The PDK used here is ASAP7 with modified .lib files: the timing, capacitance and power values were changed, while the .lef, .gds and wire RC files are unchanged. All results below are for the modified .lib, and differ from what the original PDK gives.

## src/rtl/sb_spi_pkg.sv

```systemverilog
// sb_spi_pkg: shared definitions for the SB SPI slave.
//   - register offsets within the block (sbadri[3:0])
//   - SPISR bit positions and SPICR1/SPICR2 control bit positions
//   - a status struct and the helper that packs it into the SPISR byte
package sb_spi_pkg;

    localparam logic [3:0] OFF_SPICR0  = 4'h8;
    localparam logic [3:0] OFF_SPICR1  = 4'h9;
    localparam logic [3:0] OFF_SPICR2  = 4'hA;
    localparam logic [3:0] OFF_SPIBR   = 4'hB;
    localparam logic [3:0] OFF_SPISR   = 4'hC;
    localparam logic [3:0] OFF_SPITXDR = 4'hD;
    localparam logic [3:0] OFF_SPIRXDR = 4'hE;
    localparam logic [3:0] OFF_SPICSR  = 4'hF;

    localparam int SR_TIP  = 7;
    localparam int SR_BUSY = 6;
    localparam int SR_TOE  = 5;
    localparam int SR_TRDY = 4;
    localparam int SR_RRDY = 3;
    localparam int SR_ROE  = 2;

    localparam int CR1_SPE  = 7;
    localparam int CR2_MSTR = 7;
    localparam int CR2_CPOL = 2;
    localparam int CR2_CPHA = 1;
    localparam int CR2_LSBF = 0;

    typedef struct packed {
        logic tip;
        logic busy;
        logic toe;
        logic trdy;
        logic rrdy;
        logic roe;
    } spi_status_t;

    function automatic logic [7:0] pack_spisr(input spi_status_t s);
        logic [7:0] r;
        r          = 8'h00;
        r[SR_TIP]  = s.tip;
        r[SR_BUSY] = s.busy;
        r[SR_TOE]  = s.toe;
        r[SR_TRDY] = s.trdy;
        r[SR_RRDY] = s.rrdy;
        r[SR_ROE]  = s.roe;
        return r;
    endfunction

endpackage

```

## src/rtl/spi_slave_shifter.sv

```systemverilog
// spi_slave_shifter: SPI slave datapath in the clk domain.
//   Synchronises scki/scsni/si (2 flops each), detects scki edges, and runs
//   the transmit/receive shift registers and the bit counter.
// Ports:
//   clk, rst            system clock, async active-high reset
//   scki, scsni, si     raw SPI inputs from the external master
//   spe, cpol, cpha, lsbf  configuration from the register file
//   load_data           byte to transmit next (chosen by the register file)
//   load                pulse: load_data is taken into the shift register
//   rx_done, rx_byte    pulse + byte after the 8th sample of a byte
//   tip                 a byte is in progress
//   active              enabled and selected
//   so                  MISO, 0 whenever not active
module spi_slave_shifter (
    input  logic       clk,
    input  logic       rst,
    input  logic       scki,
    input  logic       scsni,
    input  logic       si,
    input  logic       spe,
    input  logic       cpol,
    input  logic       cpha,
    input  logic       lsbf,
    input  logic [7:0] load_data,
    output logic       load,
    output logic       rx_done,
    output logic [7:0] rx_byte,
    output logic       tip,
    output logic       active,
    output logic       so
);

    logic sck_meta, sck_sync, sck_prev;
    logic csn_meta, csn_sync, csn_prev;
    logic si_meta, si_sync;

    logic [7:0] tx_sr;
    logic [7:0] rx_sr;
    logic [2:0] bit_cnt;
    // shift_pending: a sample happened since the last load/shift, so the next
    // shift edge may advance tx_sr. This keeps the freshly loaded first bit on
    // so through the leading edge in CPHA=1.
    logic       shift_pending;
    // trail: in CPHA=0 the byte ends on a leading edge; the trailing edge that
    // follows still belongs to the finished byte and must not raise TIP.
    logic       trail;

    logic sck_eff, sck_eff_prev, lead_edge, trail_edge;
    logic sample_edge, shift_edge, cs_fall, last_sample;

    always_ff @(posedge clk or posedge rst) begin
        if (rst) begin
            sck_meta <= 1'b0;
            sck_sync <= 1'b0;
            sck_prev <= 1'b0;
            csn_meta <= 1'b1;
            csn_sync <= 1'b1;
            csn_prev <= 1'b1;
            si_meta  <= 1'b0;
            si_sync  <= 1'b0;
        end else begin
            sck_meta <= scki;
            sck_sync <= sck_meta;
            sck_prev <= sck_sync;
            csn_meta <= scsni;
            csn_sync <= csn_meta;
            csn_prev <= csn_sync;
            si_meta  <= si;
            si_sync  <= si_meta;
        end
    end

    assign active       = spe & ~csn_sync;
    // CPOL=1 is handled by inverting scki: "leading" is always idle->active.
    assign sck_eff      = sck_sync ^ cpol;
    assign sck_eff_prev = sck_prev ^ cpol;
    assign lead_edge    = active & sck_eff & ~sck_eff_prev;
    assign trail_edge   = active & ~sck_eff & sck_eff_prev;
    assign sample_edge  = cpha ? trail_edge : lead_edge;
    assign shift_edge   = cpha ? lead_edge : trail_edge;
    assign cs_fall      = spe & csn_prev & ~csn_sync;
    assign last_sample  = sample_edge & (bit_cnt == 3'd7);
    assign load         = cs_fall | last_sample;

    always_ff @(posedge clk or posedge rst) begin
        if (rst) begin
            tx_sr         <= 8'h00;
            rx_sr         <= 8'h00;
            bit_cnt       <= 3'd0;
            shift_pending <= 1'b0;
            trail         <= 1'b0;
            tip           <= 1'b0;
            rx_done       <= 1'b0;
        end else begin
            rx_done <= 1'b0;
            if (!active) begin
                // Deselect (or disable) aborts any partial byte.
                bit_cnt       <= 3'd0;
                shift_pending <= 1'b0;
                trail         <= 1'b0;
                tip           <= 1'b0;
            end else begin
                if (load) begin
                    tx_sr         <= load_data;
                    shift_pending <= 1'b0;
                end else if (shift_edge && shift_pending) begin
                    tx_sr         <= lsbf ? {1'b0, tx_sr[7:1]} : {tx_sr[6:0], 1'b0};
                    shift_pending <= 1'b0;
                end

                if (sample_edge) begin
                    rx_sr   <= lsbf ? {si_sync, rx_sr[7:1]} : {rx_sr[6:0], si_sync};
                    bit_cnt <= bit_cnt + 3'd1;
                    if (bit_cnt == 3'd7) begin
                        rx_done <= 1'b1;
                        tip     <= 1'b0;
                        trail   <= ~cpha;
                    end else begin
                        shift_pending <= 1'b1;
                        tip           <= 1'b1;
                    end
                end else if (shift_edge) begin
                    if (trail) begin
                        trail <= 1'b0;
                    end else begin
                        tip <= 1'b1;
                    end
                end
            end
        end
    end

    assign rx_byte = rx_sr;
    assign so      = active ? (lsbf ? tx_sr[0] : tx_sr[7]) : 1'b0;

endmodule

```

## src/rtl/sb_spi_slave.sv

```systemverilog
// sb_spi_slave: SPI slave with a system-bus register file.
// Ports:
//   clk, rst                 system clock, async active-high reset
//   sbrwi, sbstbi            bus direction (1 = write) and strobe
//   sbadri, sbdati, sbdato   bus address, write data, read data
//   sbacko                   one-cycle acknowledge
//   scki, scsni, si, so      SPI clock, select (active-low), MOSI, MISO
// Bus handshake: the master raises sbstbi with address/data and holds them
// until it sees sbacko. An access is taken on the edge where sbstbi=1, the
// upper address nibble matches and sbacko=0; sbacko is high for the following
// cycle only, so a strobe still high during that cycle is not a new access.
// sbdato is updated by read accesses and holds until the next read.
module sb_spi_slave #(
    parameter logic [3:0] BUS_ADDR74 = 4'b0000
) (
    input  logic       clk,
    input  logic       rst,
    input  logic       sbrwi,
    input  logic       sbstbi,
    input  logic [7:0] sbadri,
    input  logic [7:0] sbdati,
    output logic [7:0] sbdato,
    output logic       sbacko,
    input  logic       scki,
    input  logic       scsni,
    input  logic       si,
    output logic       so
);
    import sb_spi_pkg::*;

    logic [7:0] cr0, cr1, cr2, br, csr, txdr, rxdr;
    logic       toe, trdy, rrdy, roe;

    logic       hit, wr_hit, rd_hit;
    logic [7:0] rdata;
    logic [7:0] load_data;
    logic       sh_load, sh_rx_done, sh_tip, sh_active;
    logic [7:0] sh_rx_byte;
    spi_status_t status;

    assign hit    = sbstbi & (sbadri[7:4] == BUS_ADDR74) & ~sbacko;
    assign wr_hit = hit & sbrwi;
    assign rd_hit = hit & ~sbrwi;

    // Pending TXDR is sent once; with nothing pending the slave sends 0xFF.
    assign load_data = trdy ? 8'hFF : txdr;

    spi_slave_shifter u_shifter (
        .clk       (clk),
        .rst       (rst),
        .scki      (scki),
        .scsni     (scsni),
        .si        (si),
        .spe       (cr1[CR1_SPE]),
        .cpol      (cr2[CR2_CPOL]),
        .cpha      (cr2[CR2_CPHA]),
        .lsbf      (cr2[CR2_LSBF]),
        .load_data (load_data),
        .load      (sh_load),
        .rx_done   (sh_rx_done),
        .rx_byte   (sh_rx_byte),
        .tip       (sh_tip),
        .active    (sh_active),
        .so        (so)
    );

    assign status = '{tip: sh_tip, busy: sh_active, toe: toe, trdy: trdy, rrdy: rrdy, roe: roe};

    always_comb begin
        rdata = 8'h00;
        case (sbadri[3:0])
            OFF_SPICR0:  rdata = cr0;
            OFF_SPICR1:  rdata = cr1;
            OFF_SPICR2:  rdata = cr2;
            OFF_SPIBR:   rdata = br;
            OFF_SPISR:   rdata = pack_spisr(status);
            OFF_SPITXDR: rdata = txdr;
            OFF_SPIRXDR: rdata = rxdr;
            OFF_SPICSR:  rdata = csr;
            default:     rdata = 8'h00;
        endcase
    end

    always_ff @(posedge clk or posedge rst) begin
        if (rst) begin
            sbacko <= 1'b0;
            sbdato <= 8'h00;
        end else begin
            sbacko <= hit;
            if (rd_hit) begin
                sbdato <= rdata;
            end
        end
    end

    // Bus side effects first; SPI events later in the block so an SPI set
    // overrides a bus clear of the same flag in the same cycle.
    always_ff @(posedge clk or posedge rst) begin
        if (rst) begin
            cr0  <= 8'h00;
            cr1  <= 8'h00;
            cr2  <= 8'h00;
            br   <= 8'h00;
            csr  <= 8'h00;
            txdr <= 8'h00;
            rxdr <= 8'h00;
            toe  <= 1'b0;
            trdy <= 1'b1;
            rrdy <= 1'b0;
            roe  <= 1'b0;
        end else begin
            if (wr_hit) begin
                case (sbadri[3:0])
                    OFF_SPICR0:  cr0 <= sbdati;
                    OFF_SPICR1:  cr1 <= sbdati;
                    OFF_SPICR2:  cr2 <= sbdati;
                    OFF_SPIBR:   br  <= sbdati;
                    OFF_SPICSR:  csr <= sbdati;
                    OFF_SPITXDR: begin
                        txdr <= sbdati;
                        trdy <= 1'b0;
                    end
                    default: ;
                endcase
            end
            if (rd_hit && sbadri[3:0] == OFF_SPISR) begin
                toe <= 1'b0;
                roe <= 1'b0;
            end
            if (rd_hit && sbadri[3:0] == OFF_SPIRXDR) begin
                rrdy <= 1'b0;
            end
            if (sh_load) begin
                if (!trdy) begin
                    trdy <= 1'b1;
                end else begin
                    toe <= 1'b1;
                end
            end
            if (sh_rx_done) begin
                rxdr <= sh_rx_byte;
                rrdy <= 1'b1;
                if (rrdy) begin
                    roe <= 1'b1;
                end
            end
        end
    end

endmodule

```

## config.mk

```make
export PLATFORM = asap7
export DESIGN_NAME = sb_spi_slave
export DESIGN_NICKNAME = d
export VERILOG_FILES = /design/src/rtl/sb_spi_pkg.sv /design/src/rtl/spi_slave_shifter.sv /design/src/rtl/sb_spi_slave.sv
export SDC_FILE = /design/constraint.sdc
export NUM_CORES = 1
export LEC_CHECK = 0
export ABC_AREA = 0
export CORE_ASPECT_RATIO = 1.2
export CORE_MARGIN = 1.2
export CORE_UTILIZATION = 55
export CORNER = TC
export CTS_CLUSTER_DIAMETER = 8
export DETAILED_ROUTE_END_ITERATION = 8
export DONT_BUFFER_PORTS = 1
export GPL_TIMING_DRIVEN = 1
export PLACE_DENSITY = 0.73
export SLEW_MARGIN = 15
export SYNTH_ARGS = -nofsm -noshare
export SYNTH_HDL_FRONTEND = slang
export SYNTH_SLANG_ARGS = --single-unit
export TC_NLDM_LIB_FILES = /design/modified/asap7sc7p5t_AO_RVT_TT_nldm_211120.lib /design/modified/asap7sc7p5t_INVBUF_RVT_TT_nldm_220122.lib /design/modified/asap7sc7p5t_OA_RVT_TT_nldm_211120.lib /design/modified/asap7sc7p5t_SIMPLE_RVT_TT_nldm_211120.lib /design/modified/asap7sc7p5t_SEQ_RVT_TT_nldm_220123.lib
export TNS_END_PERCENT = 20
```

## constraint.sdc

```tcl
# times in ps, capacitances in fF
create_clock -name clk -period 485 [get_ports clk]
set_input_delay 72.75 -clock clk [delete_from_list [all_inputs] [get_ports clk]]
set_output_delay 72.75 -clock clk [all_outputs]
set_load 1 [all_outputs]
```

## asap7_excerpts/config.mk

```make
# Some lines of asap7/config.mk
# The design's config.mk overrides what is set with ?=.
export DONT_USE_CELLS          = *x1p*_ASAP7* *xp*_ASAP7*
export DONT_USE_CELLS          += SDF* ICG*
export MIN_ROUTING_LAYER       ?= M2
export MIN_CLK_ROUTING_LAYER   ?= M4
export MAX_ROUTING_LAYER       ?= M7
```

## asap7_excerpts/tech.lef

```lef
# Some lines of asap7/lef/asap7_tech_1x_201209.lef
LAYER M2
  TYPE ROUTING ;
  DIRECTION HORIZONTAL ;
  WIDTH 0.018 ;
  PITCH 0.045 0.036 ;
END M2
LAYER M3
  TYPE ROUTING ;
  DIRECTION VERTICAL ;
  PITCH 0.036 ;
  WIDTH 0.018 ;
END M3
LAYER M4
  TYPE ROUTING ;
  DIRECTION HORIZONTAL ;
  PITCH 0.048 ;
  WIDTH 0.024 ;
END M4
LAYER M5
  TYPE ROUTING ;
  DIRECTION VERTICAL ;
  PITCH 0.048 ;
  WIDTH 0.024 ;
END M5
LAYER M6
  TYPE ROUTING ;
  DIRECTION HORIZONTAL ;
  PITCH 0.064 ;
  WIDTH 0.032 ;
END M6
LAYER M7
  TYPE ROUTING ;
  DIRECTION VERTICAL ;
  PITCH 0.064 ;
  WIDTH 0.032 ;
  TYPE ROUTING ;
  DIRECTION VERTICAL ;
END M7
# Some lines of asap7/lef/asap7sc7p5t_28_R_1x_220121a.lef
SITE asap7sc7p5t
  CLASS CORE ;
  SIZE 0.054 BY 0.270 ;
END asap7sc7p5t
```

## asap7_excerpts/setRC.tcl

```tcl
# Some lines of asap7/setRC.tcl
# Resistance in kohm and capacitance in fF, per um of wire. Final timing uses extracted values instead.
set_layer_rc -layer M2 -resistance 4.62311E-02 -capacitance 1.84542E-01
set_layer_rc -layer M3 -resistance 3.63251E-02 -capacitance 1.53955E-01
set_layer_rc -layer M4 -resistance 2.03083E-02 -capacitance 1.89434E-01
set_layer_rc -layer M5 -resistance 1.93005E-02 -capacitance 1.71593E-01
set_layer_rc -layer M6 -resistance 1.18619E-02 -capacitance 1.76146E-01
set_layer_rc -layer M7 -resistance 1.25311E-02 -capacitance 1.47030E-01
set_wire_rc -signal -resistance 3.23151E-02 -capacitance 1.73323E-01
set_wire_rc -clock -resistance 5.13971E-02 -capacitance 1.44549E-01
```

## asap7_excerpts/modified/cells.lib

```liberty
/* modified .lib: these are not the original PDK's values */
/* Excerpt of the modified library that the flow read. It holds, for a selection of cell families,
   the type with the most total area after synthesis (run 1). It also covers part of the worst setup
   path after synthesis (run 1). Delay tables are given for some arcs of that path, cut to the rows
   and columns near its slews and loads. Of an arc's conditions, only those that set its delay on
   the path are kept. Further tables are examples, with their first few index points only. Units and
   nominal conditions, the same in each file, are given once. Everything else is left out. */
/* /design/modified/asap7sc7p5t_AO_RVT_TT_nldm_211120.lib (modified) */
library (asap7sc7p5t_AO_RVT_TT_nldm_211120) {
  delay_model : table_lookup;
  capacitive_load_unit (1,ff);
  leakage_power_unit : "1pW";
  time_unit : "1ps";
  voltage_unit : "1V";
  input_threshold_pct_fall : 50;
  input_threshold_pct_rise : 50;
  nom_voltage : 0.7;
  output_threshold_pct_fall : 50;
  output_threshold_pct_rise : 50;
  slew_lower_threshold_pct_fall : 10;
  slew_lower_threshold_pct_rise : 10;
  slew_upper_threshold_pct_fall : 90;
  slew_upper_threshold_pct_rise : 90;
  lu_table_template (delay_template_7x7_x1) {
    variable_1 : input_net_transition;
    variable_2 : total_output_net_capacitance;
  }
  cell (AO21x1_ASAP7_75t_R) {
    area : 0.08748;
    leakage_power () {
      value : 137.106;
    }
    pin (Y) {
      direction : output;
      function : "(A1 * A2) + (B)";
      max_capacitance : 46.08;
    }
    pin (A1) {
      direction : input;
      capacitance : 0.500422;
      rise_capacitance : 0.500422;
      fall_capacitance : 0.492731;
    }
    pin (A2) {
      direction : input;
      capacitance : 0.513018;
      rise_capacitance : 0.513018;
      fall_capacitance : 0.512649;
    }
    pin (B) {
      direction : input;
      capacitance : 0.513663;
      rise_capacitance : 0.508059;
      fall_capacitance : 0.513663;
    }
  }
  cell (AOI211x1_ASAP7_75t_R) {
    area : 0.17496;
    pin (Y) {
      direction : output;
      function : "(!A1 * !B * !C) + (!A2 * !B * !C)";
      max_capacitance : 46.08;
      timing () {
        related_pin : "A1";
        timing_sense : negative_unate;
        timing_type : combinational;
        cell_rise (delay_template_7x7_x1) {
          index_1 ("5, 10, 20");
          index_2 ("1.44, 2.88, 5.76");
          values ( \
            "17.4814, 25.8274, 42.4737", \
            "18.7957, 27.1566, 43.804", \
            "21.014, 29.3844, 46.0404" \
          );
        }
      }
    }
    pin (A1) {
      direction : input;
      capacitance : 0.739217;
      rise_capacitance : 0.732025;
      fall_capacitance : 0.739217;
    }
    pin (A2) {
      direction : input;
      capacitance : 0.814552;
      rise_capacitance : 0.800347;
      fall_capacitance : 0.814552;
    }
    pin (B) {
      direction : input;
      capacitance : 0.792605;
      rise_capacitance : 0.780267;
      fall_capacitance : 0.792605;
    }
    pin (C) {
      direction : input;
      capacitance : 0.867771;
      rise_capacitance : 0.867771;
      fall_capacitance : 0.867159;
    }
  }
}
/* /design/modified/asap7sc7p5t_INVBUF_RVT_TT_nldm_220122.lib (modified) */
library (asap7sc7p5t_INVBUF_RVT_TT_nldm_211120) {
  lu_table_template (delay_template_7x7_x1) {
    variable_1 : input_net_transition;
    variable_2 : total_output_net_capacitance;
  }
  cell (BUFx2_ASAP7_75t_R) {
    area : 0.0729;
    leakage_power () {
      value : 102.319;
    }
    pin (Y) {
      direction : output;
      function : "A";
      max_capacitance : 92.16;
    }
    pin (A) {
      direction : input;
      capacitance : 0.667849;
      rise_capacitance : 0.667849;
      fall_capacitance : 0.667787;
    }
  }
  cell (BUFx6f_ASAP7_75t_R) {
    area : 0.1458;
    pin (Y) {
      direction : output;
      function : "A";
      max_capacitance : 184.32;
      timing () {
        related_pin : "A";
        timing_sense : positive_unate;
        timing_type : combinational;
        cell_rise (delay_template_7x7_x1) {
          index_1 ("40, 80");
          index_2 ("5.76, 11.52");
          values ( \
            "21.4807, 24.8678", \
            "26.9422, 30.3883" \
          );
        }
      }
    }
    pin (A) {
      direction : input;
      capacitance : 1.50359;
      rise_capacitance : 1.50211;
      fall_capacitance : 1.50359;
    }
  }
  cell (INVx1_ASAP7_75t_R) {
    area : 0.04374;
    leakage_power () {
      value : 51.6704;
    }
    pin (Y) {
      direction : output;
      function : "!A";
      max_capacitance : 46.08;
      timing () {
        related_pin : "A";
        timing_sense : negative_unate;
        timing_type : combinational;
        cell_rise (delay_template_7x7_x1) {
          index_1 ("5, 10");
          index_2 ("0.72, 1.44");
          values ( \
            "5.94015, 8.46348", \
            "7.48145, 9.98967" \
          );
        }
      }
    }
    pin (A) {
      direction : input;
      capacitance : 0.539337;
      rise_capacitance : 0.539337;
      fall_capacitance : 0.539093;
    }
  }
}
/* /design/modified/asap7sc7p5t_OA_RVT_TT_nldm_211120.lib (modified) */
library (asap7sc7p5t_OA_RVT_TT_nldm_211120) {
  lu_table_template (delay_template_7x7_x1) {
    variable_1 : input_net_transition;
    variable_2 : total_output_net_capacitance;
  }
  power_lut_template (power_template_7x7_x1) {
    variable_1 : input_transition_time;
    variable_2 : total_output_net_capacitance;
  }
  cell (OA21x2_ASAP7_75t_R) {
    area : 0.10206;
    leakage_power () {
      value : 151.149;
    }
    pin (Y) {
      direction : output;
      function : "(A1 * B) + (A2 * B)";
      max_capacitance : 92.16;
      internal_power () {
        related_pin : "B";
        when : "(!A1 * A2)";
        rise_power (power_template_7x7_x1) {
          index_1 ("5, 10, 20");
          index_2 ("1.44, 2.88, 5.76");
          values ( \
            "0.127008, 0.133145, 0.139372", \
            "0.1243, 0.130253, 0.136639", \
            "0.12124, 0.123996, 0.130932" \
          );
        }
      }
    }
    pin (A1) {
      direction : input;
      capacitance : 0.515856;
      rise_capacitance : 0.508845;
      fall_capacitance : 0.515856;
    }
    pin (A2) {
      direction : input;
      capacitance : 0.543949;
      rise_capacitance : 0.543049;
      fall_capacitance : 0.543949;
    }
    pin (B) {
      direction : input;
      capacitance : 0.532568;
      rise_capacitance : 0.532568;
      fall_capacitance : 0.525553;
    }
  }
  cell (OA31x2_ASAP7_75t_R) {
    area : 0.2187;
    pin (Y) {
      direction : output;
      function : "(A1 * B1) + (A2 * B1) + (A3 * B1)";
      max_capacitance : 92.16;
      timing () {
        related_pin : "A3";
        timing_sense : positive_unate;
        timing_type : combinational;
        cell_rise (delay_template_7x7_x1) {
          index_1 ("10, 20");
          index_2 ("1.44, 2.88");
          values ( \
            "28.0031, 32.1596", \
            "31.1599, 35.2752" \
          );
        }
      }
    }
    pin (A1) {
      direction : input;
      capacitance : 0.820033;
      rise_capacitance : 0.804974;
      fall_capacitance : 0.820033;
    }
    pin (A2) {
      direction : input;
      capacitance : 0.824275;
      rise_capacitance : 0.810724;
      fall_capacitance : 0.824275;
    }
    pin (A3) {
      direction : input;
      capacitance : 0.989185;
      rise_capacitance : 0.989185;
      fall_capacitance : 0.987818;
    }
    pin (B1) {
      direction : input;
      capacitance : 0.466674;
      rise_capacitance : 0.466674;
      fall_capacitance : 0.459466;
    }
  }
}
/* /design/modified/asap7sc7p5t_SIMPLE_RVT_TT_nldm_211120.lib (modified) */
library (asap7sc7p5t_SIMPLE_RVT_TT_nldm_211120) {
  lu_table_template (delay_template_7x7_x1) {
    variable_1 : input_net_transition;
    variable_2 : total_output_net_capacitance;
  }
  power_lut_template (power_template_7x7_x1) {
    variable_1 : input_transition_time;
    variable_2 : total_output_net_capacitance;
  }
  cell (AND2x2_ASAP7_75t_R) {
    area : 0.08748;
    leakage_power () {
      value : 94.3652;
    }
    pin (Y) {
      direction : output;
      function : "(A * B)";
      max_capacitance : 92.16;
    }
    pin (A) {
      direction : input;
      capacitance : 0.589658;
      rise_capacitance : 0.589658;
      fall_capacitance : 0.573526;
    }
    pin (B) {
      direction : input;
      capacitance : 0.642113;
      rise_capacitance : 0.64175;
      fall_capacitance : 0.642113;
    }
  }
  cell (AND3x1_ASAP7_75t_R) {
    area : 0.08748;
    pin (Y) {
      direction : output;
      function : "(A * B * C)";
      max_capacitance : 46.08;
      timing () {
        related_pin : "C";
        timing_sense : positive_unate;
        timing_type : combinational;
        cell_rise (delay_template_7x7_x1) {
          index_1 ("10, 20");
          index_2 ("0.72, 1.44, 2.88");
          values ( \
            "24.5272, 28.307, 34.8327", \
            "26.2962, 30.066, 36.5759" \
          );
        }
      }
    }
    pin (A) {
      direction : input;
      capacitance : 0.719501;
      rise_capacitance : 0.718704;
      fall_capacitance : 0.719501;
    }
    pin (B) {
      direction : input;
      capacitance : 0.674678;
      rise_capacitance : 0.674678;
      fall_capacitance : 0.660143;
    }
    pin (C) {
      direction : input;
      capacitance : 0.673794;
      rise_capacitance : 0.673794;
      fall_capacitance : 0.657918;
    }
  }
  cell (NAND2x1_ASAP7_75t_R) {
    area : 0.08748;
    leakage_power () {
      value : 56.566;
    }
    pin (Y) {
      direction : output;
      function : "(!A) + (!B)";
      max_capacitance : 46.08;
      timing () {
        related_pin : "A";
        timing_sense : negative_unate;
        timing_type : combinational;
        cell_rise (delay_template_7x7_x1) {
          index_1 ("5, 10, 20");
          index_2 ("0.72, 1.44, 2.88");
          values ( \
            "7.36774, 9.47232, 13.5772", \
            "8.58567, 10.7593, 14.8505", \
            "11.183, 13.3157, 17.4576" \
          );
        }
      }
      internal_power () {
        related_pin : "B";
        rise_power (power_template_7x7_x1) {
          index_1 ("5, 10, 20");
          index_2 ("0.72, 1.44, 2.88");
          values ( \
            "0.188078, 0.19556, 0.201619", \
            "0.180679, 0.186541, 0.193321", \
            "0.173359, 0.177819, 0.184575" \
          );
        }
      }
    }
    pin (A) {
      direction : input;
      capacitance : 1.19812;
      rise_capacitance : 1.19812;
      fall_capacitance : 1.1543;
    }
    pin (B) {
      direction : input;
      capacitance : 1.1983;
      rise_capacitance : 1.1965;
      fall_capacitance : 1.1983;
    }
  }
  cell (NOR2x1_ASAP7_75t_R) {
    area : 0.08748;
    leakage_power () {
      value : 45.9552;
    }
    pin (Y) {
      direction : output;
      function : "(!A * !B)";
      max_capacitance : 46.08;
      timing () {
        related_pin : "A";
        timing_sense : negative_unate;
        timing_type : combinational;
        cell_rise (delay_template_7x7_x1) {
          index_1 ("5, 10, 20");
          index_2 ("0.72, 1.44, 2.88");
          values ( \
            "10.9205, 14.2217, 20.7252", \
            "12.6897, 16.017, 22.5543", \
            "15.4987, 19.2011, 25.7735" \
          );
        }
      }
    }
    pin (A) {
      direction : input;
      capacitance : 1.23167;
      rise_capacitance : 1.1854;
      fall_capacitance : 1.23167;
    }
    pin (B) {
      direction : input;
      capacitance : 1.25113;
      rise_capacitance : 1.25113;
      fall_capacitance : 1.24809;
    }
  }
  cell (OR3x1_ASAP7_75t_R) {
    area : 0.08748;
    leakage_power () {
      value : 59.2719;
    }
    pin (Y) {
      direction : output;
      function : "(A) + (B) + (C)";
      max_capacitance : 46.08;
      timing () {
        related_pin : "C";
        timing_sense : positive_unate;
        timing_type : combinational;
        cell_fall (delay_template_7x7_x1) {
          index_1 ("20, 40");
          index_2 ("0.72, 1.44");
          values ( \
            "31.1625, 34.7543", \
            "34.8504, 38.4776" \
          );
        }
      }
    }
    pin (A) {
      direction : input;
      capacitance : 0.703896;
      rise_capacitance : 0.703896;
      fall_capacitance : 0.7014;
    }
    pin (B) {
      direction : input;
      capacitance : 0.658144;
      rise_capacitance : 0.644674;
      fall_capacitance : 0.658144;
    }
    pin (C) {
      direction : input;
      capacitance : 0.658484;
      rise_capacitance : 0.643758;
      fall_capacitance : 0.658484;
    }
  }
  cell (TIEHIx1_ASAP7_75t_R) {
    area : 0.04374;
    leakage_power () {
      value : 0.710235;
    }
    pin (H) {
      direction : output;
      function : "1";
    }
  }
  cell (XNOR2x1_ASAP7_75t_R) {
    area : 0.17496;
    leakage_power () {
      value : 132.438;
    }
    pin (Y) {
      direction : output;
      function : "(A * B) + (!A * !B)";
      max_capacitance : 46.08;
    }
    pin (A) {
      direction : input;
      capacitance : 1.74749;
      rise_capacitance : 1.70931;
      fall_capacitance : 1.74749;
    }
    pin (B) {
      direction : input;
      capacitance : 1.7438;
      rise_capacitance : 1.73126;
      fall_capacitance : 1.7438;
    }
  }
  cell (XOR2x1_ASAP7_75t_R) {
    area : 0.17496;
    pin (Y) {
      direction : output;
      function : "(A * !B) + (!A * B)";
      max_capacitance : 46.08;
      timing () {
        related_pin : "B";
        timing_sense : positive_unate;
        timing_type : combinational;
        when : "!A";
        cell_fall (delay_template_7x7_x1) {
          index_1 ("40, 80");
          index_2 ("1.44, 2.88");
          values ( \
            "39.9103, 43.6748", \
            "50.0534, 54.0923" \
          );
        }
      }
    }
    pin (A) {
      direction : input;
      capacitance : 1.74685;
      rise_capacitance : 1.74685;
      fall_capacitance : 1.7282;
    }
    pin (B) {
      direction : input;
      capacitance : 1.75097;
      rise_capacitance : 1.75097;
      fall_capacitance : 1.70292;
    }
  }
}
/* /design/modified/asap7sc7p5t_SEQ_RVT_TT_nldm_220123.lib (modified) */
library (asap7sc7p5t_SEQ_RVT_TT_nldm_220123) {
  lu_table_template (delay_template_7x7) {
    variable_1 : input_net_transition;
    variable_2 : total_output_net_capacitance;
  }
  power_lut_template (passive_power_template_7x1) {
    variable_1 : input_transition_time;
  }
  cell (DFFASRHQNx1_ASAP7_75t_R) {
    area : 0.37908;
    leakage_power () {
      value : 262.585;
    }
    pin (QN) {
      direction : output;
      function : "IQN";
      max_capacitance : 46.08;
      timing () {
        related_pin : "CLK";
        timing_sense : non_unate;
        timing_type : rising_edge;
        cell_fall (delay_template_7x7) {
          index_1 ("5, 10");
          index_2 ("5.76, 11.52");
          values ( \
            "84.6776, 107.373", \
            "86.4932, 109.194" \
          );
        }
      }
    }
    pin (CLK) {
      direction : input;
      capacitance : 0.393464;
      rise_capacitance : 0.393464;
      fall_capacitance : 0.391932;
      internal_power () {
        when : "(!D * !RESETN * !SETN * !QN)";
        rise_power (passive_power_template_7x1) {
          index_1 ("5, 10");
          values ( \
            "0.272354, 0.26939" \
          );
        }
      }
    }
    pin (D) {
      direction : input;
      capacitance : 0.477427;
      rise_capacitance : 0.477427;
      fall_capacitance : 0.474942;
    }
    pin (RESETN) {
      direction : input;
      capacitance : 0.628821;
      rise_capacitance : 0.628821;
      fall_capacitance : 0.626725;
    }
    pin (SETN) {
      direction : input;
      capacitance : 0.917532;
      rise_capacitance : 0.915654;
      fall_capacitance : 0.917532;
    }
    ff (IQN,IQNN) {
      clear : "!SETN";
      clocked_on : "CLK";
      next_state : "!D";
      preset : "!RESETN";
    }
  }
}
```

# results with the modified .lib
======== The excerpt's cells in the synthesized netlist (run 1) ========
cells by type
  cell                           count  area (um2)
  DFFASRHQNx1                    100    37.908
  NAND2x1                        87     7.611
  OA21x2                         62     6.328
  AO21x1                         29     2.537
  OR3x1                          24     2.100
  INVx1                          40     1.750
  OA31x2                         8      1.750
  NOR2x1                         14     1.225
  BUFx2                          14     1.021
  AND2x2                         9      0.787
  BUFx6f                         5      0.729
  AND3x1                         8      0.700
  AOI211x1                       1      0.175
  XNOR2x1                        1      0.175
  XOR2x1                         1      0.175
  TIEHIx1                        1      0.044
  types not in the excerpt (18)  88     10.702
  total                          492    75.714

======== Cell delays on the worst setup path before layout (run 1) ========
OpenSTA, ideal clock, no wires.
start of the path
  kind .................................... flip-flop to flip-flop
  launch clock arrival .................... 0.0 ps
arcs
  cell         timing arc  edges       input transition (ps)  load capacitance (fF)  arc delay (ps)  output arrival (ps)
  DFFASRHQNx1  CLK->QN     rise->fall  0.0                    6.50                   85.8            85.8
  XOR2x1       B->Y        fall->fall  64.1                   1.97                   47.5            133.3
  OR3x1        C->Y        fall->fall  36.1                   1.23                   36.7            170.0
  AOI211x1     A1->Y       fall->rise  16.1                   3.70                   33.3            203.2
  BUFx6f       A->Y        rise->rise  57.2                   11.36                  27.2            230.4
  AND3x1       C->Y        rise->rise  17.4                   0.99                   27.2            257.6
  OA31x2       A3->Y       rise->rise  15.7                   0.48                   27.0            284.7
end of the path
  arrival ................................. 284.7 ps
  data required time ...................... 464.4 ps
  slack ................................... 179.8 ps

# results with the modified .lib
==> results of run 1 <==
==> layout make-up <==
| cell class | instances | area (sq um) |
|---|---|---|
| Clock buffer | 11 | 1.152 |
| Clock inverter | 5 | 0.6998 |
| Fill cell | 706 | 51.99 |
| Inverter | 42 | 1.881 |
| Multi-Input combinational cell | 321 | 33.18 |
| Sequential cell | 100 | 37.91 |
| Tap cell | 94 | 2.741 |
| Tie cell | 100 | 4.374 |
| Timing Repair Buffer | 9 | 1.064 |
==> power by group through the flow <==
stage,registers [W],logic (W),clock network (W)
after CTS,0.000236,0.0000553,0.000128
after floorplan,0.000240,0.0000503,0
final,0.000236,0.0000568,0.000126
after global placement,0.000242,0.0000540,0
after global routing,0.000237,0.0000606,0.000133
after detailed placement,0.000242,0.0000548,0
==> path summary, 6_finish.rpt <==
kind | startpoint | to | slack [ps] | cells past startpoint
worst max-delay path | cr2[2]$_DFFE_PP0P_ | u_shifter.tx_sr[2]$_DFFE_PP0P_ | 114 | 5
worst min-delay path | rst | cr2[7]$_DFFE_PP0P_ | 9 | 1
worst max register to register | cr2[2]$_DFFE_PP0P_ | u_shifter.tx_sr[2]$_DFFE_PP0P_ | 114 | 5
worst min register to register | u_shifter.sck_meta$_DFF_PP0_ | u_shifter.sck_sync$_DFF_PP0_ | 46 | 1
max in group asynchronous | rst | u_shifter.si_meta$_DFF_PP0_ | 361 | 3
min in group clk | scsni | u_shifter.csn_meta$_DFF_PP1_ | 14 | 1
==> logic make-up (layout without fill, tap and decap cells) <==
| group | after synthesis | count (layout) | share of synthesized area, % |
|---|---|---|---|
| other | 1 | 100 | 0.05777 |
| AOI/OAI and AO/OA | 157 | 157 | 24.30 |
| buffers and inverters | 70 | 67 | 6.047 |
| xor gates and xnor gates | 3 | 3 | 0.6740 |
| and+or+nand+nor | 161 | 161 | 18.85 |
| DFF | 100 | 100 | 50.07 |
==> critical path, cell delays in order (launching register included) <==
cell and delay [ps]:
DFFASRHQNx1 94, XNOR2x1 42, OR3x1 27, AOI211x1 83, OA211x2 89, OA31x2 27
==> through the flow <==
stage          worst slack (ps)  cells  power (W)
2_1_floorplan             126.6    591  0.0002906
3_3_place_gp              127.7    661  0.0002963
3_5_place_dp              119.6    661  0.0002971
4_1_cts                   115.7    679  0.0004194
5_1_grt                   104.7    682  0.0004310
6_report                  113.8    682  0.0004185
==> cells in the final DEF, fill, tap and decap left out, types with 8 or more instances in the layout <==
cell type / n
BUFx4: 9
NOR2x1: 14
AO21x1: 29
INVx1: 39
AND3x1: 8
OA21x2: 62
DFFASRHQNx1: 100
OA31x2: 8
TIEHIx1: 100
NAND2x1: 87
OA211x2: 24
OA22x2: 11
AND2x2: 9
OR3x1: 24
==> per-layer routing <==
metal,vias to the layer above,part of all wire (%)
M1,1772,-
M2,2844,36
M3,338,51
M4,44,10
M5,2,3.4
M6,0,0
M7,-,0
==> timing repair <==
action,CTS,global route
endpoints found under the hold margin,2,1
setup buffers,0,0
hold buffers,2,1
==> results.rst, run 1 <==
.. list-table::
   :header-rows: 1

   * - Metric
     - Value
   * - Most instantiated library cell after synthesis
     - DFFASRHQNx1
   * - Maxcap violations
     - 0
   * - Clock net sink count
     - 100
   * - Clock insertion delay at the later pin of the skew report
     - 54 ps
   * - Sequential power share
     - 56.4%
   * - Post-detailed-route wirelength per cell
     - 2.189 um
   * - Number of antenna-violating nets in the routed design
     - 0
   * - Port bufs
     - 0
   * - TritonCTS Buffers
     - 9
   * - Layout Area Growth over Synthesis
     - 9.628%
   * - Number of detailed-routing iterations run before antenna repair
     - 4
   * - Total Neg Setup Slack
     - 0 ps
   * - Final Util
     - 61.49%
   * - HP Class
     - in -> async
   * - Run status
     - completed
   * - Area of the die
     - 200.0 sq um
   * - Count of final max-slew check failures
     - 0
   * - CP endpoint kind
     - flop
   * - P_int
     - 0.0002923 W
   * - Post-DP HPWL
     - 1095 um
   * - Amount of wire on M3 after detailed routing
     - 758 um
   * - Min Tclk post-route
     - 371.2 ps
   * - Critical Path Source Type
     - flop
   * - Placer Congestion
     - 0.5584
   * - Number of global-route vias before repair
     - 4322
   * - Crit share post-route
     - 76.54%
   * - Total routing resource utilization after global routing
     - 9.139%
   * - Required time of the worst setup path
     - 533 ps
   * - Final cell area excluding filler cells
     - 83.00 sq um
   * - Rows
     - 47
   * - Top post-synthesis cells by area
     - DFFASRHQNx1, NAND2x1, OA21x2
   * - CP arrival
     - 419 ps
   * - M2 capacity usage during global routing
     - 21.00%
   * - Core box area
     - 135.0 sq um
   * - First-iteration detailed-routing DRC count
     - 154
   * - Combined area of all synthesized cells
     - 75.71 sq um
   * - M4 wire length
     - 149 um
   * - Wire length after detailed routing
     - 1493 um
   * - Type of the setup path with the least slack
     - reg -> reg
   * - Final nets
     - 606
   * - Horizontal extent of the die
     - 13.11 um
   * - Most crowded layer after global routing
     - M2
   * - Avg Inst Size Synth
     - 0.1539 sq um
   * - Wire length of the first global-routing pass
     - 2339 um
   * - Die Ht
     - 15.25 um
   * - Flops & latches, synth
     - 100
   * - Hold slack
     - 9.045 ps
   * - Proportion of power drawn by combinational gates
     - 13.6%
   * - M3 global-route usage
     - 18.40%
   * - Net switching power of the design
     - 0.0001261 W
   * - Depth of the CTS H-tree
     - 3
   * - Leading post-synthesis cells by instance count
     - DFFASRHQNx1, NAND2x1, OA21x2
   * - Portion of synthesized cell area occupied by the leading cell type
     - 50.07%
   * - DRC viols
     - 0
   * - Root Driver
     - BUFx4
   * - Library cell with the largest summed area after synthesis
     - DFFASRHQNx1
   * - Actual transition at the worst max-transition pin
     - 182.1 ps
   * - Ys async rst share
     - 100.0%
   * - Finish-stage setup viols
     - 0
   * - Commonest register cell after synthesis
     - DFFASRHQNx1
   * - Share of cells above drive strength 1
     - 26.87%
   * - Sw frac
     - 30.15%
   * - Achievable Freq
     - 2694 MHz
   * - Detailed-routing wirelength on M2
     - 534 um
   * - ANT cells
     - 0
   * - Proportion of synthesized chip area in sequential cells
     - 50.07%
   * - Skew final
     - 3.820 ps
   * - DR vias
     - 5000
   * - Peak supply drop
     - 2.622 mV
   * - Largest fanout on the critical path
     - 14
   * - TritonCTS clock tree
     - done
   * - Clk network pwr share
     - 30.0%
   * - Post-cts sizing count
     - 0
   * - Largest net degree at the start of global routing
     - 71
   * - Unrepaired setup endpoints after global routing
     - no
   * - Clock Pin Slew Worst Setup and Hold Paths
     - 22 ps
   * - Endpoints failing hold
     - 0
   * - Boundary pin count
     - 33
   * - Normalized max-slew margin
     - 43.09%
   * - Starting Density
     - 56.09%
   * - Via count normalized by instance count
     - 7.331
   * - M4 usage
     - 2.112%
   * - Synth Instances
     - 492
   * - Post-synth cell types
     - 34
   * - Remaining global-route overflow
     - 0
   * - Pwr/cell area
     - 5041 mW/mm^2
   * - Bufs on Longest Clock Path
     - 2
   * - Syn. warnings
     - 1
   * - Post-placement cell area
     - 80.44 sq um
   * - LEAKAGE
     - 51.27 nW
No activity file was read; power rests on OpenSTA's default activity.
==> run 2, diff against run 1 <==
--- a/config.mk
+++ b/config.mk
@@ -5,7 +5,7 @@
 export SDC_FILE = /design/constraint.sdc
 export NUM_CORES = 1
 export LEC_CHECK = 0
-export ABC_AREA = 0
+export ABC_AREA = 1
 export CORE_ASPECT_RATIO = 1.2
 export CORE_MARGIN = 1.2
 export CORE_UTILIZATION = 55
@@ -14,7 +14,7 @@
 export DETAILED_ROUTE_END_ITERATION = 8
 export DONT_BUFFER_PORTS = 1
 export GPL_TIMING_DRIVEN = 1
-export PLACE_DENSITY = 0.73
+export PLACE_DENSITY = 0.76
 export SLEW_MARGIN = 15
 export SYNTH_ARGS = -nofsm -noshare
 export SYNTH_HDL_FRONTEND = slang
==> constraint.sdc (replaced) <==
# times in ps, capacitances in fF
create_clock -name clk -period 320 [get_ports clk]
set_input_delay 48 -clock clk [delete_from_list [all_inputs] [get_ports clk]]
set_output_delay 48 -clock clk [all_outputs]
set_load 1 [all_outputs]
# results with the modified .lib
==> run 2 against run 1 <==
Global-route usage grew 0.12 points. Critical endpoint is now so. Non-clock buffer count grew 24. Final area grew 14%. Sequential share of layout area shrank 5.6 points. Core utilization grew 1.9 points. Worst hold slack lost 2.1 ps. Setup slack lost 110 ps. Routed wire length grew 8.7%.
==> results.rst, run 2 <==
.. list-table::
   :header-rows: 1

   * - Metric
     - Value
   * - Portion of synthesized cell area occupied by the leading cell type
     - 44.41%
   * - Combined area of all synthesized cells
     - 85.35 sq um
   * - Type of the setup path with the least slack
     - reg -> out
   * - Clock net sink count
     - 100
   * - CP arrival
     - 264 ps
   * - Number of antenna-violating nets in the routed design
     - 0
   * - Crit path cell chain
     - INVx2 -> NAND2x1 -> INVx1 -> OA21x2 -> OA21x2
   * - Finish-stage setup viols
     - 0
   * - Endpoints failing hold
     - 0
   * - Peak supply drop
     - 3.362 mV
   * - CP endpoint kind
     - primary output
   * - First-iteration detailed-routing DRC count
     - 163
   * - Reg2reg setup slack
     - 17 ps
   * - Number of detailed-routing iterations run before antenna repair
     - 5
   * - TritonCTS clock tree
     - done
   * - Share of cells above drive strength 1
     - 19.89%
   * - Depth of the CTS H-tree
     - 3
   * - Stage delay of the slowest cell on the critical path
     - 79 ps
   * - Run status
     - completed
   * - Worst reg-to-reg path cell count
     - 10
   * - Rows
     - 49
   * - Worst flop-to-flop path endpoint
     - u_shifter.tx_sr[6]$_DFFE_PP0P_
   * - Min Tclk post-route
     - 312.0 ps
   * - Synth Instances
     - 612
   * - Worst R2R Start
     - cr2[2]$_DFFE_PP0P_
   * - Horizontal extent of the die
     - 13.77 um
   * - Die Ht
     - 16.05 um
   * - Crit path max-delay family
     - flip-flops
   * - Post-detailed-route wirelength per cell
     - 1.951 um
   * - Post-DP HPWL
     - 1193 um
   * - Number of buffers inserted to repair setup after CTS
     - 0
   * - Core box area
     - 149.3 sq um
   * - Library cell with the largest summed area after synthesis
     - DFFASRHQNx1
   * - Most common cell after layout, fill and taps aside
     - NAND2x1
   * - Ys async rst share
     - 100.0%
   * - Total routing resource utilization after global routing
     - 9.260%
   * - Clock Pin Slew Worst Setup and Hold Paths
     - 25 ps
   * - TritonCTS Buffers
     - 9
   * - Port bufs
     - 0
   * - M4 wire length
     - 146 um
   * - Flops & latches, synth
     - 100
   * - Area of the die
     - 221.0 sq um
   * - Number of global-route vias before repair
     - 5172
   * - Largest fanout on the critical path
     - 5
   * - Syn. warnings
     - 1
   * - Post-cts sizing count
     - 0
   * - Avg Inst Size Synth
     - 0.1395 sq um
   * - Highest-delay cell along the critical path
     - DFFASRHQNx1
   * - Boundary pin count
     - 33
   * - Arithmetic-cell share of the synthesized area counting full adders, half adders and majority gates
     - 0%
   * - Amount of wire on M3 after detailed routing
     - 880 um
   * - Skew final
     - 5.407 ps
   * - Bufs on Longest Clock Path
     - 2
   * - Final Util
     - 63.40%
   * - ANT cells
     - 0
   * - Wire length of the first global-routing pass
     - 2652 um
   * - Required time of the worst setup path
     - 272 ps
   * - Leading post-synthesis cells by instance count
     - NAND2x1, DFFASRHQNx1, INVx1
   * - Placer Congestion
     - 0.5580
   * - Largest net degree at the start of global routing
     - 33
   * - Crit share post-route
     - 97.49%
   * - Combinational family with the most area after synthesis
     - simple AND/OR/NAND/NOR gates
   * - Post-synth cell types
     - 31
   * - Simple-gate area share of the yosys netlist
     - 31.23%
   * - HP Class
     - in -> async
   * - DRC viols
     - 0
   * - Count of final max-slew check failures
     - 0
   * - Count of buffer and inverter cells on the critical path
     - 2
   * - Cell type with the highest occurrence count on the critical path
     - OA21x2
   * - Proportion of synthesized chip area in sequential cells
     - 44.41%
   * - Via count normalized by instance count
     - 6.550
   * - Achievable Freq
     - 3205 MHz
   * - Detailed-routing wirelength on M2
     - 553 um
   * - Remaining global-route overflow
     - 0
   * - Starting Density
     - 57.16%
   * - Maxcap violations
     - 0
   * - Most instantiated library cell after synthesis
     - NAND2x1
   * - Critical Path Source Type
     - flop
   * - Xor-xnor portion of the synthesized cell area
     - 0.2050%
   * - LEAKAGE
     - 54.30 nW
   * - Unrepaired setup endpoints after global routing
     - no
   * - Layout Area Growth over Synthesis
     - 10.92%
   * - Top library cells by usage in the layout, fill and taps aside
     - NAND2x1, DFFASRHQNx1, TIEHIx1, INVx1, OA21x2
   * - Complex-gate fraction of the synthesized area
     - 15.90%
   * - Final nets
     - 752
   * - Root Driver
     - BUFx4
   * - Actual transition at the worst max-transition pin
     - 163.1 ps
   * - DR vias
     - 5450
   * - Wire length after detailed routing
     - 1623 um
   * - Total Neg Setup Slack
     - 0 ps
   * - Normalized max-slew margin
     - 49.03%
   * - Commonest register cell after synthesis
     - DFFASRHQNx1
   * - Pwr/cell area
     - 7467 mW/mm^2
   * - Top post-synthesis cells by area
     - DFFASRHQNx1, NAND2x1, OA21x2
   * - Clock insertion delay at the later pin of the skew report
     - 55 ps
run 2: where the power goes:
group	leakage [nW]	switching, W	internal, W
sequential	17.0	0.0000234	0.000336
clock	1.85	0.000122	0.0000911
combinational	35.5	0.0000855	0.0000495
run 2: cell families after synthesis:
group                     count (synthesis)
and+or+nand+nor                         260
AOI/OAI and AO/OA                       126
buffers and inverters                   124
DFF                                     100
xor gates and xnor gates                  1
other                                     1
run 2: what timing repair did:
action / CTS / global route
hold buffers: 16 / 4
endpoints found under the hold margin: 54 / 4
endpoints found under the setup margin: 0 / 0
run 2: worst register-to-register path, stage delays in order, from the launching register on:
cell	delay, ps
DFFASRHQNx1	98
INVx3	26
NAND2x2	11
AOI21x1	29
NAND3x2	18
NAND2x2	22
AOI21x1	16
BUFx6f	27
NAND2x1	20
NAND2x1	11
NAND2x2	8
run 2: final cells by class:
type	instances	area, sq um
multi-input cells	387	40.40
repair buffers	33	2.654
fillers	796	54.65
flip-flops and latches	100	37.91
clock inverters	4	0.5832
tie cells	100	4.374
clock buffers	12	1.473
inverters	98	4.418
well taps	98	2.858
run 2: metal layers:
layer	share of wire [%]	global-route usage [%]	vias up
M1	-	-	2060
M2	34	20.07	3030
M3	54	20.11	324
M4	9.0	2.267	36
M5	2.6	2.448	0
M6	0	0	0
M7	0	0	-
run 2: through the flow:
stage | cells | area, sq um | hold slack [ps] | total power, W | setup WS (ps)
after floorplan | 711 | 89.70 | 37.11 | 0.0004837 | 36.52
after global placement | 796 | 91.15 | 37.16 | 0.0004940 | 28.72
after detailed placement | 796 | 91.15 | 37.18 | 0.0004960 | 20.41
after CTS | 828 | 94.38 | 0.1066 | 0.0007084 | 9.818
after global routing | 832 | 94.67 | 7.305 | 0.0007295 | 0.2325
final | 832 | 94.67 | 6.927 | 0.0007069 | 8.020
run 2: worst max path at each step:
stage,from,end,slack [ps],depth (start not counted)
floorplan,cr2[2]$_DFFE_PP0P_,u_shifter.tx_sr[0]$_DFFE_PP0P_,37,8
global placement,cr2[2]$_DFFE_PP0P_,u_shifter.bit_cnt[2]$_DFFE_PP0P_,29,5
detailed placement,cr2[2]$_DFFE_PP0P_,u_shifter.bit_cnt[2]$_DFFE_PP0P_,20,5
CTS,cr1[7]$_DFFE_PP0P_,so,10,5
global route,cr1[7]$_DFFE_PP0P_,so,0.2,5
finish,cr1[7]$_DFFE_PP0P_,so,8,5
==> run 3, diff against run 2 <==
--- a/config.mk
+++ b/config.mk
@@ -8,13 +8,13 @@
 export ABC_AREA = 1
 export CORE_ASPECT_RATIO = 1.2
 export CORE_MARGIN = 1.2
-export CORE_UTILIZATION = 55
+export CORE_UTILIZATION = 50
 export CORNER = TC
 export CTS_CLUSTER_DIAMETER = 8
 export DETAILED_ROUTE_END_ITERATION = 8
 export DONT_BUFFER_PORTS = 1
 export GPL_TIMING_DRIVEN = 1
-export PLACE_DENSITY = 0.76
+export PLACE_DENSITY = 0.7
 export SLEW_MARGIN = 15
 export SYNTH_ARGS = -nofsm -noshare
 export SYNTH_HDL_FRONTEND = slang
# results with the modified .lib
==> run 3 against run 2 <==
The flow now finishes with violations (hold timing). Final area up 1.5%. Highest routed layer unchanged. Flip-flop and latch count is the same. Setup slack improved by 6.9 ps.
==> results.rst, run 3 (synthesis results as in run 2) <==
.. list-table::
   :header-rows: 1

   * - Metric
     - Value
   * - Wire length after detailed routing
     - 1639 um
   * - DRC viols
     - 0
   * - HP Class
     - in -> async
   * - Total Neg Setup Slack
     - 0 ps
   * - Achievable Freq
     - 3277 MHz
   * - Starting Density
     - 51.17%
   * - Clock net sink count
     - 100
   * - Amount of wire on M3 after detailed routing
     - 902 um
   * - Post-placement cell area
     - 91.88 sq um
   * - Share of cells above drive strength 1
     - 20.11%
   * - Crit share post-route
     - 95.35%
   * - Source of the critical timing path
     - cr1[7]$_DFFE_PP0P_
   * - Root Driver
     - BUFx4
   * - Reg2reg setup slack
     - 34 ps
   * - DR vias
     - 5496
   * - Placer Congestion
     - 0.5524
   * - Bufs on Longest Clock Path
     - 2
   * - Count of final max-slew check failures
     - 0
   * - Rows
     - 52
   * - Worst flop-to-flop path endpoint
     - u_shifter.tx_sr[2]$_DFFE_PP0P_
   * - Final nets
     - 754
   * - Die Ht
     - 16.71 um
   * - Number of antenna-violating nets in the routed design
     - 0
   * - Detailed-routing wirelength on M2
     - 581 um
   * - Top library cells by usage in the layout, fill and taps aside
     - NAND2x1, DFFASRHQNx1, TIEHIx1, INVx1, OA21x2
   * - Peak supply drop
     - 2.292 mV
   * - Final cell area excluding filler cells
     - 96.08 sq um
   * - Cell type with the highest occurrence count on the critical path
     - OA21x2
   * - Total routing resource utilization after global routing
     - 8.670%
   * - Actual transition at the worst max-transition pin
     - 163.3 ps
   * - Post-DP HPWL
     - 1225 um
   * - Wire length of the first global-routing pass
     - 2680 um
   * - Critical Path Source Type
     - flop
   * - Unrepaired setup endpoints after global routing
     - no
   * - Hold slack
     - -0.2170 ps
   * - LEAKAGE
     - 55.80 nW
   * - Core box area
     - 166.8 sq um
   * - Endpoints failing hold
     - 1
   * - TritonCTS clock tree
     - done
   * - First-iteration detailed-routing DRC count
     - 150
   * - Number of buffers inserted to repair setup after CTS
     - 0
   * - Pwr/cell area
     - 7864 mW/mm^2
   * - Worst R2R Start
     - cr1[7]$_DFFE_PP0P_
   * - Number of global-route vias before repair
     - 5322
   * - Normalized max-slew margin
     - 48.98%
   * - Skew final
     - 4.758 ps
   * - Remaining global-route overflow
     - 0
   * - Via count normalized by instance count
     - 6.543
   * - Port bufs
     - 0
   * - Layout Area Growth over Synthesis
     - 12.57%
   * - Number of detailed-routing iterations run before antenna repair
     - 2
   * - TritonCTS Buffers
     - 9
   * - Required time of the worst setup path
     - 272 ps
   * - Most common cell after layout, fill and taps aside
     - NAND2x1
   * - Post-detailed-route wirelength per cell
     - 1.951 um
   * - Finish-stage setup viols
     - 0
   * - Horizontal extent of the die
     - 14.33 um
   * - Maxcap violations
     - 0
   * - Stage delay of the slowest cell on the critical path
     - 80 ps
   * - Highest-delay cell along the critical path
     - DFFASRHQNx1
   * - Boundary pin count
     - 33
   * - ANT cells
     - 0
   * - Violations in the final reports
     - hold timing
   * - Largest fanout on the critical path
     - 5
   * - Depth of the CTS H-tree
     - 3
   * - Crit path cell chain
     - INVx2 -> NAND2x1 -> INVx1 -> OA21x2 -> OA21x2
   * - Worst reg-to-reg path cell count
     - 10
   * - Largest net degree at the start of global routing
     - 46
   * - CP arrival
     - 257 ps
   * - Clock Pin Slew Worst Setup and Hold Paths
     - 25 ps
   * - M4 wire length
     - 115 um
   * - Min Tclk post-route
     - 305.1 ps
   * - Type of the setup path with the least slack
     - reg -> out
   * - Total Power Consumption
     - 0.0007556 W
   * - CP endpoint kind
     - primary output
   * - Clock insertion delay at the later pin of the skew report
     - 54 ps
   * - Area of the die
     - 239.4 sq um
   * - Run status
     - finished, violations left
run 3: timing repair:
action / CTS / global route
endpoints found under the hold margin: 51 / 0
gates resized for setup: 0 / 0
hold buffers: 17 / 0
run 3: metal layers:
metal | GRT usage, % | up-vias | share of wire (%)
M1 | - | 2064 | -
M2 | 18.52 | 3134 | 35
M3 | 19.47 | 258 | 55
M4 | 1.594 | 40 | 7.0
M5 | 2.301 | 0 | 2.4
M6 | 0 | 0 | 0
M7 | 0 | - | 0
run 3: stage by stage:
stage / std cells / util, % / setup slack [ps]
after detailed placement: 807 / 55.09 / 42.49
after global placement: 807 / 55.09 / 50.23
final: 840 / 57.60 / 14.88
after CTS: 840 / 57.60 / 11.47
after global routing: 840 / 57.60 / 2.078
after floorplan: 711 / - / 36.52
run 3: worst max-delay path, delay by kind of cell (launching register included):
kind | cells | cell delay, ps
AND/OR/NAND/NOR | 1 | 16
buffers and inverters | 2 | 49
flip-flops | 1 | 80
AO/OA/AOI/OAI | 2 | 57
run 3: worst max path at each step:
| stage | end | slack [ps] | cells after the start |
|---|---|---|---|
| after floorplan | u_shifter.tx_sr[0]$_DFFE_PP0P_ | 37 | 8 |
| after global placement | u_shifter.tip$_DFFE_PP0P_ | 50 | 7 |
| after detailed placement | u_shifter.tip$_DFFE_PP0P_ | 42 | 7 |
| after CTS | so | 11 | 5 |
| after global routing | so | 2 | 5 |
| final | so | 15 | 5 |
run 3: area by class of cell:
class                           instances  area, sq um
Fill cell                             891        70.71
Multi-Input combinational cell        387        40.40
Sequential cell                       100        37.91
Inverter                               98        4.418
Tie cell                              100        4.374
Tap cell                              104        3.033
Timing Repair Buffer                   35        2.989
Clock buffer                           13        1.997
Clock inverter                          3       0.9623
run 3: power by group:
group          switching, W  internal, W  total (W)  leakage [nW]
registers         0.0000238     0.000336   0.000359          17.0
clock network      0.000131     0.000129   0.000261          2.56
logic             0.0000857    0.0000499   0.000136          36.3
